**src/rtl/trans_counter_bank_pkg.sv**
```systemverilog
// Shared defaults and helpers for the transition-counter bank.
package trans_counter_bank_pkg;

  localparam int DEF_NUM_CH = 5;
  localparam int DEF_ADDR_W = 3;
  localparam int DEF_MON_W  = 32;
  localparam int DEF_CNTR_W = 32;

  localparam bit SAT_MODE  = 1'b1;
  localparam bit WRAP_MODE = 1'b0;

  // Width needed to hold a Hamming distance of 0..mon_w.
  function automatic int popcnt_w(input int mon_w);
    return $clog2(mon_w + 1);
  endfunction

endpackage

```
**src/rtl/trans_counter_bank_chan.sv**
```systemverilog
// One monitored channel: sample history, primed flag, Hamming-distance
// accumulator with saturate/wrap overflow handling and sticky overflow flag.
module trans_counter_bank_chan
  import trans_counter_bank_pkg::*;
#(
  parameter int MON_W    = DEF_MON_W,
  parameter int CNTR_W   = DEF_CNTR_W,
  parameter bit SATURATE = SAT_MODE
) (
  input  logic              clk,
  input  logic              reset,
  input  logic [MON_W-1:0]  sample,
  input  logic              valid,
  input  logic              cnt_en,
  input  logic              clr,
  input  logic              wr_en,
  input  logic [CNTR_W-1:0] wr_data,
  output logic [CNTR_W-1:0] cnt,
  output logic              ovf
);

  localparam int PCW = popcnt_w(MON_W);

  logic [MON_W-1:0]  prev_q, prev_d;
  logic              primed_q, primed_d;
  logic [CNTR_W-1:0] cnt_q, cnt_d;
  logic              ovf_q, ovf_d;

  logic [MON_W-1:0]  diff;
  logic [PCW-1:0]    delta;
  logic [CNTR_W:0]   sum;

  always_comb begin
    diff  = prev_q ^ sample;
    delta = '0;
    for (int b = 0; b < MON_W; b++) begin
      delta = delta + PCW'(diff[b]);
    end
    // Extra top bit of sum is the carry that signals overflow.
    sum = {1'b0, cnt_q} + {{(CNTR_W + 1 - PCW){1'b0}}, delta};
  end

  always_comb begin
    prev_d   = prev_q;
    primed_d = primed_q;
    cnt_d    = cnt_q;
    ovf_d    = ovf_q;

    if (valid) begin
      prev_d   = sample;
      primed_d = 1'b1;
      if (primed_q && cnt_en) begin
        if (sum[CNTR_W]) begin
          ovf_d = 1'b1;
          if (SATURATE == WRAP_MODE) begin
            cnt_d = sum[CNTR_W-1:0];
          end else begin
            cnt_d = '1;
          end
        end else begin
          cnt_d = sum[CNTR_W-1:0];
        end
      end
    end

    // Host write replaces any same-cycle increment; history still advances.
    if (wr_en) begin
      cnt_d = wr_data;
      ovf_d = 1'b0;
    end

    if (clr) begin
      prev_d   = '0;
      primed_d = 1'b0;
      cnt_d    = '0;
      ovf_d    = 1'b0;
    end
  end

  always_ff @(posedge clk or posedge reset) begin
    if (reset) begin
      prev_q   <= '0;
      primed_q <= 1'b0;
      cnt_q    <= '0;
      ovf_q    <= 1'b0;
    end else begin
      prev_q   <= prev_d;
      primed_q <= primed_d;
      cnt_q    <= cnt_d;
      ovf_q    <= ovf_d;
    end
  end

  assign cnt = cnt_q;
  assign ovf = ovf_q;

endmodule

```
**src/rtl/trans_counter_bank.sv**
```systemverilog
// Bank of NUM_CH toggle counters with a registered read/write port
// addressed by channel index; out-of-range addresses raise addr_err.
module trans_counter_bank
  import trans_counter_bank_pkg::*;
#(
  parameter int NUM_CH   = DEF_NUM_CH,
  parameter int ADDR_W   = DEF_ADDR_W,
  parameter int MON_W    = DEF_MON_W,
  parameter int CNTR_W   = DEF_CNTR_W,
  parameter bit SATURATE = SAT_MODE
) (
  input  logic                    clk,
  input  logic                    reset,
  input  logic [NUM_CH*MON_W-1:0] mon_data,
  input  logic [NUM_CH-1:0]       mon_valid,
  input  logic                    cnt_en,
  input  logic                    clr,
  input  logic [ADDR_W-1:0]       dir,
  input  logic                    wr_en,
  input  logic [CNTR_W-1:0]       wr_data,
  input  logic                    rd_en,
  output logic [CNTR_W-1:0]       rd_data,
  output logic                    rd_valid,
  output logic                    addr_err,
  output logic [NUM_CH-1:0]       ovf
);

  logic              dir_ok;
  logic [NUM_CH-1:0] wr_sel;
  logic [CNTR_W-1:0] cnt_w [NUM_CH];
  logic [CNTR_W-1:0] rd_mux;

  logic [CNTR_W-1:0] rd_data_q, rd_data_d;
  logic              rd_valid_q, rd_valid_d;
  logic              addr_err_q, addr_err_d;

  // Extra bit lets NUM_CH == 2**ADDR_W compare correctly.
  assign dir_ok = ({1'b0, dir} < (ADDR_W + 1)'(NUM_CH));

  for (genvar g = 0; g < NUM_CH; g++) begin : g_chan
    trans_counter_bank_chan #(
      .MON_W    (MON_W),
      .CNTR_W   (CNTR_W),
      .SATURATE (SATURATE)
    ) u_chan (
      .clk     (clk),
      .reset   (reset),
      .sample  (mon_data[g*MON_W +: MON_W]),
      .valid   (mon_valid[g]),
      .cnt_en  (cnt_en),
      .clr     (clr),
      .wr_en   (wr_sel[g]),
      .wr_data (wr_data),
      .cnt     (cnt_w[g]),
      .ovf     (ovf[g])
    );
  end

  always_comb begin
    wr_sel = '0;
    rd_mux = '0;
    for (int i = 0; i < NUM_CH; i++) begin
      if (dir == ADDR_W'(i)) begin
        wr_sel[i] = wr_en;
        rd_mux    = cnt_w[i];
      end
    end
  end

  always_comb begin
    rd_data_d  = rd_data_q;
    rd_valid_d = rd_en;
    addr_err_d = (rd_en || wr_en) && !dir_ok;
    if (rd_en) begin
      rd_data_d = dir_ok ? rd_mux : '0;
    end
  end

  always_ff @(posedge clk or posedge reset) begin
    if (reset) begin
      rd_data_q  <= '0;
      rd_valid_q <= 1'b0;
      addr_err_q <= 1'b0;
    end else begin
      rd_data_q  <= rd_data_d;
      rd_valid_q <= rd_valid_d;
      addr_err_q <= addr_err_d;
    end
  end

  assign rd_data  = rd_data_q;
  assign rd_valid = rd_valid_q;
  assign addr_err = addr_err_q;

endmodule

```
**config.mk**
```make
export PLATFORM = ihp-sg13g2
export DESIGN_NAME = trans_counter_bank
export DESIGN_NICKNAME = d
export VERILOG_FILES = /design/src/rtl/trans_counter_bank_pkg.sv /design/src/rtl/trans_counter_bank_chan.sv /design/src/rtl/trans_counter_bank.sv
export SDC_FILE = /design/constraint.sdc
export NUM_CORES = 1
export LEC_CHECK = 0
export BUFFER_PORTS_ARGS = -buffer_cell sg13g2_buf_2
export CAP_MARGIN = 0
export CORE_MARGIN = 20
export CORE_UTILIZATION = 60
export DETAILED_ROUTE_END_ITERATION = 10
export GPL_TIMING_DRIVEN = 0
export PLACE_DENSITY = 0.77
export SYNTH_ARGS = -nofsm -noshare
export SYNTH_HDL_FRONTEND = slang
export SYNTH_SLANG_ARGS = --single-unit
```
**constraint.sdc**
```tcl
create_clock -name clk -period 11.98 [get_ports clk]
set_input_delay 2.396 -clock clk [delete_from_list [all_inputs] [get_ports clk]]
set_output_delay 2.396 -clock clk [all_outputs]
set_load 0.005 [all_outputs]
```
==> results.py, run 1 <==
metrics = {
    "outcome": {
        "status": "finished clean",
    },
    "power": {
        "ir_drop_mv": 6.85,
        "power.total_mw": 7.97,
        "p_clk_share_pct": 13.6,
        "combPwrFrac_pct": 63.5,
        "p_leak_nw": 2190,
        "internal-power_mw": 4.66,
        "swShare_pct": 41.5,
        "power_frac_seq_pct": 22.9,
        "p_per_area_nw_per_um2": 127,
        "p_switching_mw": 3.31,
    },
    "place": {
        "port_buffers": 206,
        "routabilityCongestion": 0.592,
        "dpl_cell_area_sq_um": 60100,
        "hpwl_um": 121000,
        "placed_cells": 4753,
        "pre_cts_slack_ps": 4600,
    },
    "grt": {
        "first_global_vias": 31400,
        "grt_overflow": 0,
        "antenna_found_initial": 0,
        "grt_util_all_layers_pct": 15.8,
        "grt_pass1_wl_um": 224000,
        "grt_max_degree": 9,
    },
    "logic_synthesis": {
        "synth_cells": 4305,
        "syn-cell-area_sq_um": 56500,
        "synth_top_flop_cell": "dfrbpq_1",
        "synth_seq_cells": 364,
        "synth_top_area_share_pct": 31.6,
        "avgSynthCellArea_sq_um": 13.1,
        "syn-num-nets": 4511,
        "synth_top_area_cell": "dfrbpq_1",
        "ys_top_cells_by_area": "dfrbpq_1, xnor2_1, a21oi_1",
        "yosysWarnings": 1,
        "synth_cell_types": 40,
        "synth-seq-area-share_pct": 31.6,
    },
    "clock_network": {
        "cts_sinks": 364,
        "postCtsResizedCells": 0,
        "hold_buffers": 0,
        "cts_tree": "done",
        "clockBufferDepth": 3,
        "numCtsBuffers": 55,
        "cts.reportedPaths.clkPinSlew_ps": 30,
        "htreeDepth": 3,
        "ctsRootBufferMaster": "buf_16",
        "cts_setup_buffers": 0,
        "clkLatencyLatePin_ps": 300,
    },
    "setup_path": {
        "worstPathRequired_ps": 12140,
        "r2r_start": "g_chan[2].u_chan.prev_q[4]$_DFFE_PP0P_",
        "cp_slowest_cell": "buf_1",
        "path_max_fanout": 8,
        "cp-end-kind": "flip-flop",
        "critPathLaunchType": "primary input",
        "critPathLaunch": "mon_data[68]",
        "cp_common_cell": "buf_1",
        "critical_path_class": "primary input to flip-flop",
        "arrival_ps": 7370,
        "max_stage_delay_ps": 220,
    },
    "detailed_routing": {
        "first_pass_iters": 7,
        "wl_per_cell_um": 31.4,
        "vias": 33000,
        "via_per_inst": 6.85,
        "ant_nets": 0,
        "wirelength_um": 151000,
        "drc": 0,
        "drt-initial-drc-count": 3048,
    },
    "sta": {
        "rsz0062_at_grt": "false",
        "drv_fanout": 0,
        "finalMaxSlewViolations": 0,
        "hold_violations": 0,
        "fmax_ghz": 0.139,
        "fin_crit_sh_pct": 60.2,
        "whs_ps": 289,
        "setup_tns_ps": 0,
        "fin_skew_ps": 11.5,
        "relSlewSlack_pct": 82.2,
        "setup_slack_ps": 4770,
        "period_minus_slack_ps": 7210,
        "worst_pin_slew_ps": 447,
        "setup_viol": 0,
    },
    "final_layout": {
        "fin_cells": 4811,
        "layout-drive-gt1-share_pct": 7.46,
        "mostFrequentLayoutCells": "buf_1, nand2_1, a21oi_1, o21ai_1, dfrbpq_1",
        "final_util_pct": 67.7,
        "final_nets": 5016,
        "area_delta_synth_final_pct": 11.0,
        "antenna_cells": 0,
        "fin_area_sq_um": 62700,
        "mostFrequentLayoutCell": "buf_1",
    },
    "die": {
        "io_pins": 245,
        "start_util_pct": 61.0,
        "core_sq_um": 92600,
        "dieHeight_um": 347,
        "row_count": 80,
        "dieArea_sq_um": 120000,
        "die_x_um": 347,
        "nWellTaps": 0,
    },
    "worst_hold_path": {
        "min_from": "g_chan[2].u_chan.ovf$_DFFE_PP0P_",
        "min-delay-path-class": "flip-flop to flip-flop",
    },
    "flow_run": {
        "drv_cap": 0,
    },
}
registers in the layout, indices dropped and copies added (netlist names):
| signal | flops |
|---|---|
| g_chan.u_chan.primed_q | 5 |
| addr_err | 1 |
| g_chan.u_chan.prev_q | 160 |
| g_chan.u_chan.ovf | 5 |
| rd_data | 32 |
| rd_valid | 1 |
| g_chan.u_chan.cnt | 160 |
cell type report:
type                    instances  area (sq um)
plain buffers                 527          4290
clock buffers                  57          2590
clock inverters                 1          10.9
fillers                      4793         29900
inverters                     164           893
multi-input cells            3250         33500
flip-flops and latches        364         17800
repair buffers                448          3630
worst max-delay path: cells and delay by family:
kind	cells	cell delay [ps]
AOI/OAI and AO/OA	8	960
buffers and inverters	16	2170
xor gates and xnor gates	2	390
muxes	2	360
and+or+nand+nor	8	1120
power groups by stage:
stage | clock (mW) | combinational (mW) | sequential, mW
floorplan | 0 | 4.10 | 1.86
global placement | 0 | 4.81 | 1.89
detailed placement | 0 | 4.97 | 1.84
CTS | 1.08 | 4.99 | 1.83
global route | 1.12 | 5.57 | 1.83
finish | 1.09 | 5.06 | 1.83
cell usage after synthesis, drive strengths merged (104+ instances only):
| cell | instances |
|---|---|
| inv | 164 |
| o21ai | 396 |
| dfrbpq | 364 |
| nor3 | 139 |
| nand2 | 441 |
| nand2b | 200 |
| buf | 527 |
| nor2 | 262 |
| a21oi | 438 |
| xor2 | 106 |
| a21o | 104 |
| xnor2 | 332 |
| nand3 | 128 |
kinds of logic after synthesis:
family	Yosys count	share of synthesized area [%]
buffers and inverters	691	9.17
and+or+nand+nor	1609	25.3
DFF	364	31.6
AOI/OAI and AO/OA	1121	19.8
muxes	82	2.85
xor gates and xnor gates	438	11.3
layer usage:
metal / wire (um) / global-route usage [%]
Metal5: 1980 / 0.285
Metal4: 16200 / 2.47
Metal3: 67100 / 25.7
Metal2: 65700 / 35.9
path summary, 6_finish.rpt:
check / slack [ps] / cells past startpoint / end
worst max-delay path: 4770 / 36 / g_chan[2].u_chan.cnt[9]$_DFFE_PP0P_
worst min-delay path: 290 / 2 / g_chan[2].u_chan.ovf$_DFFE_PP0P_
worst max register to register: 6720 / 35 / g_chan[2].u_chan.cnt[9]$_DFFE_PP0P_
worst min register to register: 290 / 2 / g_chan[2].u_chan.ovf$_DFFE_PP0P_
max in group asynchronous: 8190 / 7 / g_chan[3].u_chan.cnt[16]$_DFFE_PP0P_
min in group asynchronous: 2830 / 4 / g_chan[3].u_chan.prev_q[29]$_DFFE_PP0P_
Note: power is estimated with default switching activity, not from simulation.
==> inputs of run 2 (changes only) <==
==> constraint.sdc (replaced) <==
create_clock -name clk -period 7.5 [get_ports clk]
set_input_delay 1.5 -clock clk [delete_from_list [all_inputs] [get_ports clk]]
set_output_delay 1.5 -clock clk [all_outputs]
set_load 0.005 [all_outputs]
==> run 2 against run 1 <==
Sequential power is 60% higher. Utilization hardly changed. Flip-flop and latch count stayed put. First-iteration DRC count is 10% lower. Design area hardly changed. Worst setup slack worse by 3600 ps. Power is 60% higher. Hold slack worse by 8.2 ps. Clock skew is 3.3 ps lower. Via count is 0.18% higher. Clock power is 59% higher. Largest cell class unchanged.
==> results.py, run 2 (same netlist as run 1, synthesis figures left out) <==
metrics = {
    "outcome": {
        "status": "finished clean",
    },
    "die": {
        "core_sq_um": 92600,
        "start_util_pct": 61.0,
        "dieArea_sq_um": 120000,
        "io_pins": 245,
        "die_x_um": 347,
        "nWellTaps": 0,
        "dieHeight_um": 347,
        "row_count": 80,
    },
    "power": {
        "p_clk_share_pct": 13.6,
        "p_leak_nw": 2190,
        "p_switching_mw": 5.27,
        "combPwrFrac_pct": 63.4,
        "p_per_area_nw_per_um2": 203,
        "power.total_mw": 12.7,
        "internal-power_mw": 7.44,
        "power_frac_seq_pct": 22.9,
        "ir_drop_mv": 9.75,
        "swShare_pct": 41.4,
    },
    "sta": {
        "rsz0062_at_grt": "false",
        "finalMaxSlewViolations": 0,
        "period_minus_slack_ps": 6340,
        "fin_skew_ps": 8.19,
        "setup_slack_ps": 1160,
        "hold_violations": 0,
        "setup_viol": 0,
        "fmax_ghz": 0.158,
        "drv_fanout": 0,
        "fin_crit_sh_pct": 84.5,
        "worst_pin_slew_ps": 485,
        "relSlewSlack_pct": 80.7,
        "setup_tns_ps": 0,
    },
    "clock_network": {
        "clockBufferDepth": 3,
        "cts_sinks": 364,
        "clkLatencyLatePin_ps": 290,
        "ctsRootBufferMaster": "buf_16",
        "hold_buffers": 0,
        "cts_tree": "done",
        "cts.reportedPaths.clkPinSlew_ps": 20,
        "htreeDepth": 3,
        "postCtsResizedCells": 0,
        "cts_setup_buffers": 0,
        "numCtsBuffers": 55,
    },
    "detailed_routing": {
        "first_pass_iters": 7,
        "via_per_inst": 6.86,
        "drt-initial-drc-count": 2739,
        "wirelength_um": 150000,
        "drc": 0,
        "ant_nets": 0,
        "vias": 33000,
        "wl_per_cell_um": 31.2,
    },
    "grt": {
        "antenna_found_initial": 0,
        "first_global_vias": 31300,
        "grt_overflow": 0,
        "grt_max_degree": 9,
        "grt_util_all_layers_pct": 15.7,
        "grt_pass1_wl_um": 222000,
    },
    "final_layout": {
        "final_nets": 5016,
        "mostFrequentLayoutCell": "buf_1",
        "area_delta_synth_final_pct": 11.0,
        "final_util_pct": 67.7,
        "antenna_cells": 0,
        "layout-drive-gt1-share_pct": 7.48,
        "mostFrequentLayoutCells": "buf_1, nand2_1, a21oi_1, o21ai_1, dfrbpq_1",
    },
    "setup_path": {
        "max_stage_delay_ps": 230,
        "critPathLaunchType": "primary input",
        "path_max_fanout": 8,
        "worstPathRequired_ps": 7640,
        "r2r_slack_ps": 2230,
        "cp-end-kind": "flip-flop",
        "cp_slowest_cell": "buf_1",
        "crit_family": "buffers and inverters",
        "critical_path_class": "primary input to flip-flop",
        "cp_common_cell": "buf_1",
        "arrival_ps": 6480,
        "crit_buf_inv": 16,
    },
    "place": {
        "pre_cts_slack_ps": 1020,
        "port_buffers": 206,
        "routabilityCongestion": 0.577,
        "hpwl_um": 120000,
    },
    "flow_run": {
        "drv_cap": 0,
    },
    "worst_hold_path": {
        "min-delay-path-class": "flip-flop to flip-flop",
    },
}
[run 2: per-layer routing]
layer | vias up | routed length [um] | global-route usage, %
Metal4 | 187 | 16100 | 2.43
Metal2 | 15000 | 65000 | 35.7
Metal1 | 15900 | - | -
Metal5 | - | 2060 | 0.400
Metal3 | 1886 | 66800 | 25.5
[run 2: path summary, 6_finish.rpt]
path / start / endpoint / cells after the start
max reg2reg: g_chan[2].u_chan.prev_q[4]$_DFFE_PP0P_ / g_chan[2].u_chan.cnt[10]$_DFFE_PP0P_ / 35
min reg2reg: g_chan[2].u_chan.ovf$_DFFE_PP0P_ / g_chan[2].u_chan.ovf$_DFFE_PP0P_ / 2
max in group asynchronous: reset / g_chan[2].u_chan.prev_q[19]$_DFFE_PP0P_ / 7
min in group asynchronous: reset / g_chan[4].u_chan.cnt[3]$_DFFE_PP0P_ / 4
min: g_chan[2].u_chan.ovf$_DFFE_PP0P_ / g_chan[2].u_chan.ovf$_DFFE_PP0P_ / 2
max: mon_data[68] / g_chan[2].u_chan.cnt[10]$_DFFE_PP0P_ / 36
[run 2: per-stage QoR]
step                      instances  hold slack [ps]  instance area (sq um)
after floorplan                4305              259                  56500
after global placement         4511              272                  58400
after detailed placement       4753              274                  60100
after CTS                      4811              285                  62700
after global routing           4811              302                  62700
final                          4811              281                  62700
[run 2: worst reg2reg max path: cells and delay by family, from the launching register on]
kind,cells,stage delay (ps)
buf+inv,15,2070
mux,2,370
compound gates,7,820
simple gates,9,1210
xor+xnor,2,440
flops,1,190
[run 2: layout make-up]
cell class              instances  area (sq um)
inverters                     164           894
flip-flops and latches        364         17800
fillers                      4788         29900
plain buffers                 527          4290
clock buffers                  57          2590
multi-input cells            3250         33500
clock inverters                 1          10.9
repair buffers                448          3630
[run 2: power by group through the flow]
stage / logic, mW / registers [mW] / clock network, mW
after floorplan: 6.56 / 2.94 / 0
after global placement: 7.68 / 2.97 / 0
after detailed placement: 7.92 / 2.94 / 0
after CTS: 7.95 / 2.92 / 1.72
after global routing: 8.85 / 2.92 / 1.80
final: 8.07 / 2.92 / 1.73
==> inputs of run 3 (changes only) <==
--- a/config.mk
+++ b/config.mk
@@ -5,13 +5,14 @@
 export SDC_FILE = /design/constraint.sdc
 export NUM_CORES = 1
 export LEC_CHECK = 0
+export ABC_AREA = 1
 export BUFFER_PORTS_ARGS = -buffer_cell sg13g2_buf_2
 export CAP_MARGIN = 0
 export CORE_MARGIN = 20
-export CORE_UTILIZATION = 60
+export CORE_UTILIZATION = 56
 export DETAILED_ROUTE_END_ITERATION = 10
 export GPL_TIMING_DRIVEN = 0
-export PLACE_DENSITY = 0.77
+export PLACE_DENSITY = 0.76
 export SYNTH_ARGS = -nofsm -noshare
 export SYNTH_HDL_FRONTEND = slang
 export SYNTH_SLANG_ARGS = --single-unit
==> constraint.sdc (replaced) <==
create_clock -name clk -period 5.43 [get_ports clk]
set_input_delay 1.086 -clock clk [delete_from_list [all_inputs] [get_ports clk]]
set_output_delay 1.086 -clock clk [all_outputs]
set_load 0.005 [all_outputs]
==> run 3 against run 2 <==
The run now ends with setup timing unresolved. First-iteration DRC count fell by 29%. Utilization rose by 0.95 points. Worst setup slack got worse by 1600 ps. Register-to-register slack got worse by 2000 ps. Global-route usage fell by 2.5 points. Final cell count fell by 2.8%. Critical path depth rose by 10. Count of clock-buffer cells in the layout did not move. Synthesized area fell by 10%. Non-clock buffer count rose by 75. Die area fell by 3.5%.
==> results.py, run 3 <==
metrics = {
    "grt": {
        "grt_util_all_layers_pct": 13.3,
        "first_global_vias": 26400,
        "grt_pass1_wl_um": 182000,
        "grt_overflow": 0,
        "grt_max_degree": 9,
        "antenna_found_initial": 0,
    },
    "sta": {
        "fin_skew_ps": 9.85,
        "fmax_ghz": 0.171,
        "hold_violations": 0,
        "setup_slack_ps": -429,
        "drv_fanout": 0,
        "worst_pin_slew_ps": 391,
        "relSlewSlack_pct": 84.4,
        "finalMaxSlewViolations": 0,
        "setup_viol": 152,
        "whs_ps": 283,
        "rsz0062_at_grt": "true",
        "setup_tns_ps": -37640,
        "fin_crit_sh_pct": 108,
        "period_minus_slack_ps": 5860,
    },
    "clock_network": {
        "cts_tree": "done",
        "clkLatencyLatePin_ps": 290,
        "hold_buffers": 0,
        "clockBufferDepth": 3,
        "htreeDepth": 3,
        "cts.reportedPaths.clkPinSlew_ps": 30,
        "ctsRootBufferMaster": "buf_16",
        "cts_sinks": 364,
        "numCtsBuffers": 55,
    },
    "logic_synthesis": {
        "synth_seq_cells": 364,
        "synth_most_common_cell": "nand2_1",
        "synth_cell_types": 36,
        "ys_top_cells_by_count": "nand2_1, o21ai_1, inv_1",
        "syn-cell-area_sq_um": 50600,
        "ys_top_cells_by_area": "dfrbpq_1, nand2_1, o21ai_1",
        "yosysWarnings": 1,
        "synth_top_area_cell": "dfrbpq_1",
        "synth_cells": 3816,
        "synth_top_area_share_pct": 35.2,
        "avgSynthCellArea_sq_um": 13.3,
        "synth_top_flop_cell": "dfrbpq_1",
        "synth-seq-area-share_pct": 35.2,
        "syn-num-nets": 4022,
    },
    "flow_run": {
        "drv_cap": 0,
    },
    "detailed_routing": {
        "first_pass_iters": 7,
        "wl_metal2_um": 60700,
        "drt-initial-drc-count": 1938,
        "wl_per_cell_um": 26.4,
        "ant_nets": 0,
        "metal4_length_um": 8850,
        "wirelength_um": 124000,
        "vias": 28000,
        "via_per_inst": 5.98,
        "drc": 0,
        "metal3WireLength_um": 53800,
    },
    "outcome": {
        "status": "finished with violations",
        "violations": "setup timing",
    },
    "setup_path": {
        "cp_slowest_cell": "xor2_1",
        "path_max_fanout": 8,
        "critical_path_class": "primary input to flip-flop",
        "critPathLaunchType": "primary input",
        "worstPathRequired_ps": 5600,
        "max_stage_delay_ps": 230,
        "cp-end-kind": "flip-flop",
        "arrival_ps": 6020,
    },
    "final_layout": {
        "final_nets": 4881,
        "antenna_cells": 0,
        "fill_cells": 4332,
        "layout-drive-gt1-share_pct": 16.6,
        "area_delta_synth_final_pct": 20.1,
        "mostFrequentLayoutCells": "buf_1, nand2_1, o21ai_1, inv_1, dfrbpq_1",
        "fin_area_sq_um": 60800,
        "mostFrequentLayoutCell": "buf_1",
    },
    "worst_hold_path": {
        "min-delay-path-class": "flip-flop to flip-flop",
    },
    "place": {
        "pre_cts_slack_ps": -755,
        "routabilityCongestion": 0.535,
        "port_buffers": 213,
        "dpl_cell_area_sq_um": 53900,
        "hpwl_um": 91800,
    },
    "die": {
        "die_x_um": 341,
        "dieHeight_um": 341,
        "dieArea_sq_um": 116000,
        "nWellTaps": 0,
        "io_pins": 245,
        "start_util_pct": 57.1,
        "row_count": 78,
        "core_sq_um": 88600,
    },
}
run 3: cell count changes in the layout (fill, tap and decap cells not counted), sizes merged, moves of 70 or more:
cell / change
nand2: +361
inv: +296
a21oi: -268
nand3: +115
xor2: +110
nor3: -108
xnor2: -91
a21o: -87
mux2: -76
nor4: -70
run 3: routing by layer:
| metal | GRT usage (%) | vias to the layer above | part of all wire, % |
|---|---|---|---|
| Metal5 | 0 | - | 0.16 |
| Metal3 | 21.0 | 1251 | 44 |
| Metal2 | 32.3 | 12600 | 49 |
| Metal1 | - | 14100 | - |
| Metal4 | 0.850 | 17 | 7.2 |
run 3: cells by family after synthesis:
family,share of synthesized area [%]
XOR/XNOR,13.1
flip-flops,35.2
buffers and inverters,11.9
AND/OR/NAND/NOR,26.3
AO/OA/AOI/OAI,13.4
run 3: timing repair:
item,CTS,global route
setup buffers,347,126
setup endpoints to repair,155,165
gates resized for setup,52,178
hold endpoints to repair,0,0
pin swaps,105,171
run 3: stage by stage:
step | util (%) | cells
detailed placement | 60.8 | 4208
finish | 68.7 | 4676
global route | 68.7 | 4676
CTS | 66.8 | 4610
global placement | 59.3 | 4029
floorplan | - | 3816
run 3: worst paths after layout:
| check | cells after the start | endpoint | startpoint | slack (ps) |
|---|---|---|---|---|
| min | 2 | rd_data[15]$_DFFE_PP0P_ | rd_data[15]$_DFFE_PP0P_ | 280 |
| max | 46 | g_chan[2].u_chan.cnt[0]$_DFFE_PP0P_ | mon_data[84] | -430 |
| min in group asynchronous | 4 | g_chan[0].u_chan.prev_q[3]$_DFFE_PP0P_ | reset | 1450 |
| min reg2reg | 2 | rd_data[15]$_DFFE_PP0P_ | rd_data[15]$_DFFE_PP0P_ | 280 |
| max in group asynchronous | 7 | g_chan[2].u_chan.cnt[25]$_DFFE_PP0P_ | reset | 3130 |
| max reg2reg | 45 | g_chan[2].u_chan.cnt[0]$_DFFE_PP0P_ | g_chan[2].u_chan.prev_q[20]$_DFFE_PP0P_ | 220 |
run 3: final cells by class:
cell class / instances / area (sq um) / share of cell area, %
Sequential cell: 364 / 17800 / 29.3
Inverter: 460 / 2550 / 4.19
Clock buffer: 57 / 2590 / 4.25
Multi-Input combinational cell: 2744 / 27300 / 44.9
Clock inverter: 1 / 10.9 / 0.0179
Timing Repair Buffer: 805 / 7060 / 11.6
Buffer: 245 / 3470 / 5.71
run 3: worst max-delay path: cells and delay by family:
family,cells,cell delay (ps)
xor gates and xnor gates,8,1320
AOI/OAI and AO/OA,2,250
and+or+nand+nor,25,2290
buffers and inverters,11,1070
Power of run 3 is left out: the tool's default activity adds up to more than one toggle a clock period on the data nets, which glitch-free logic cannot reach.
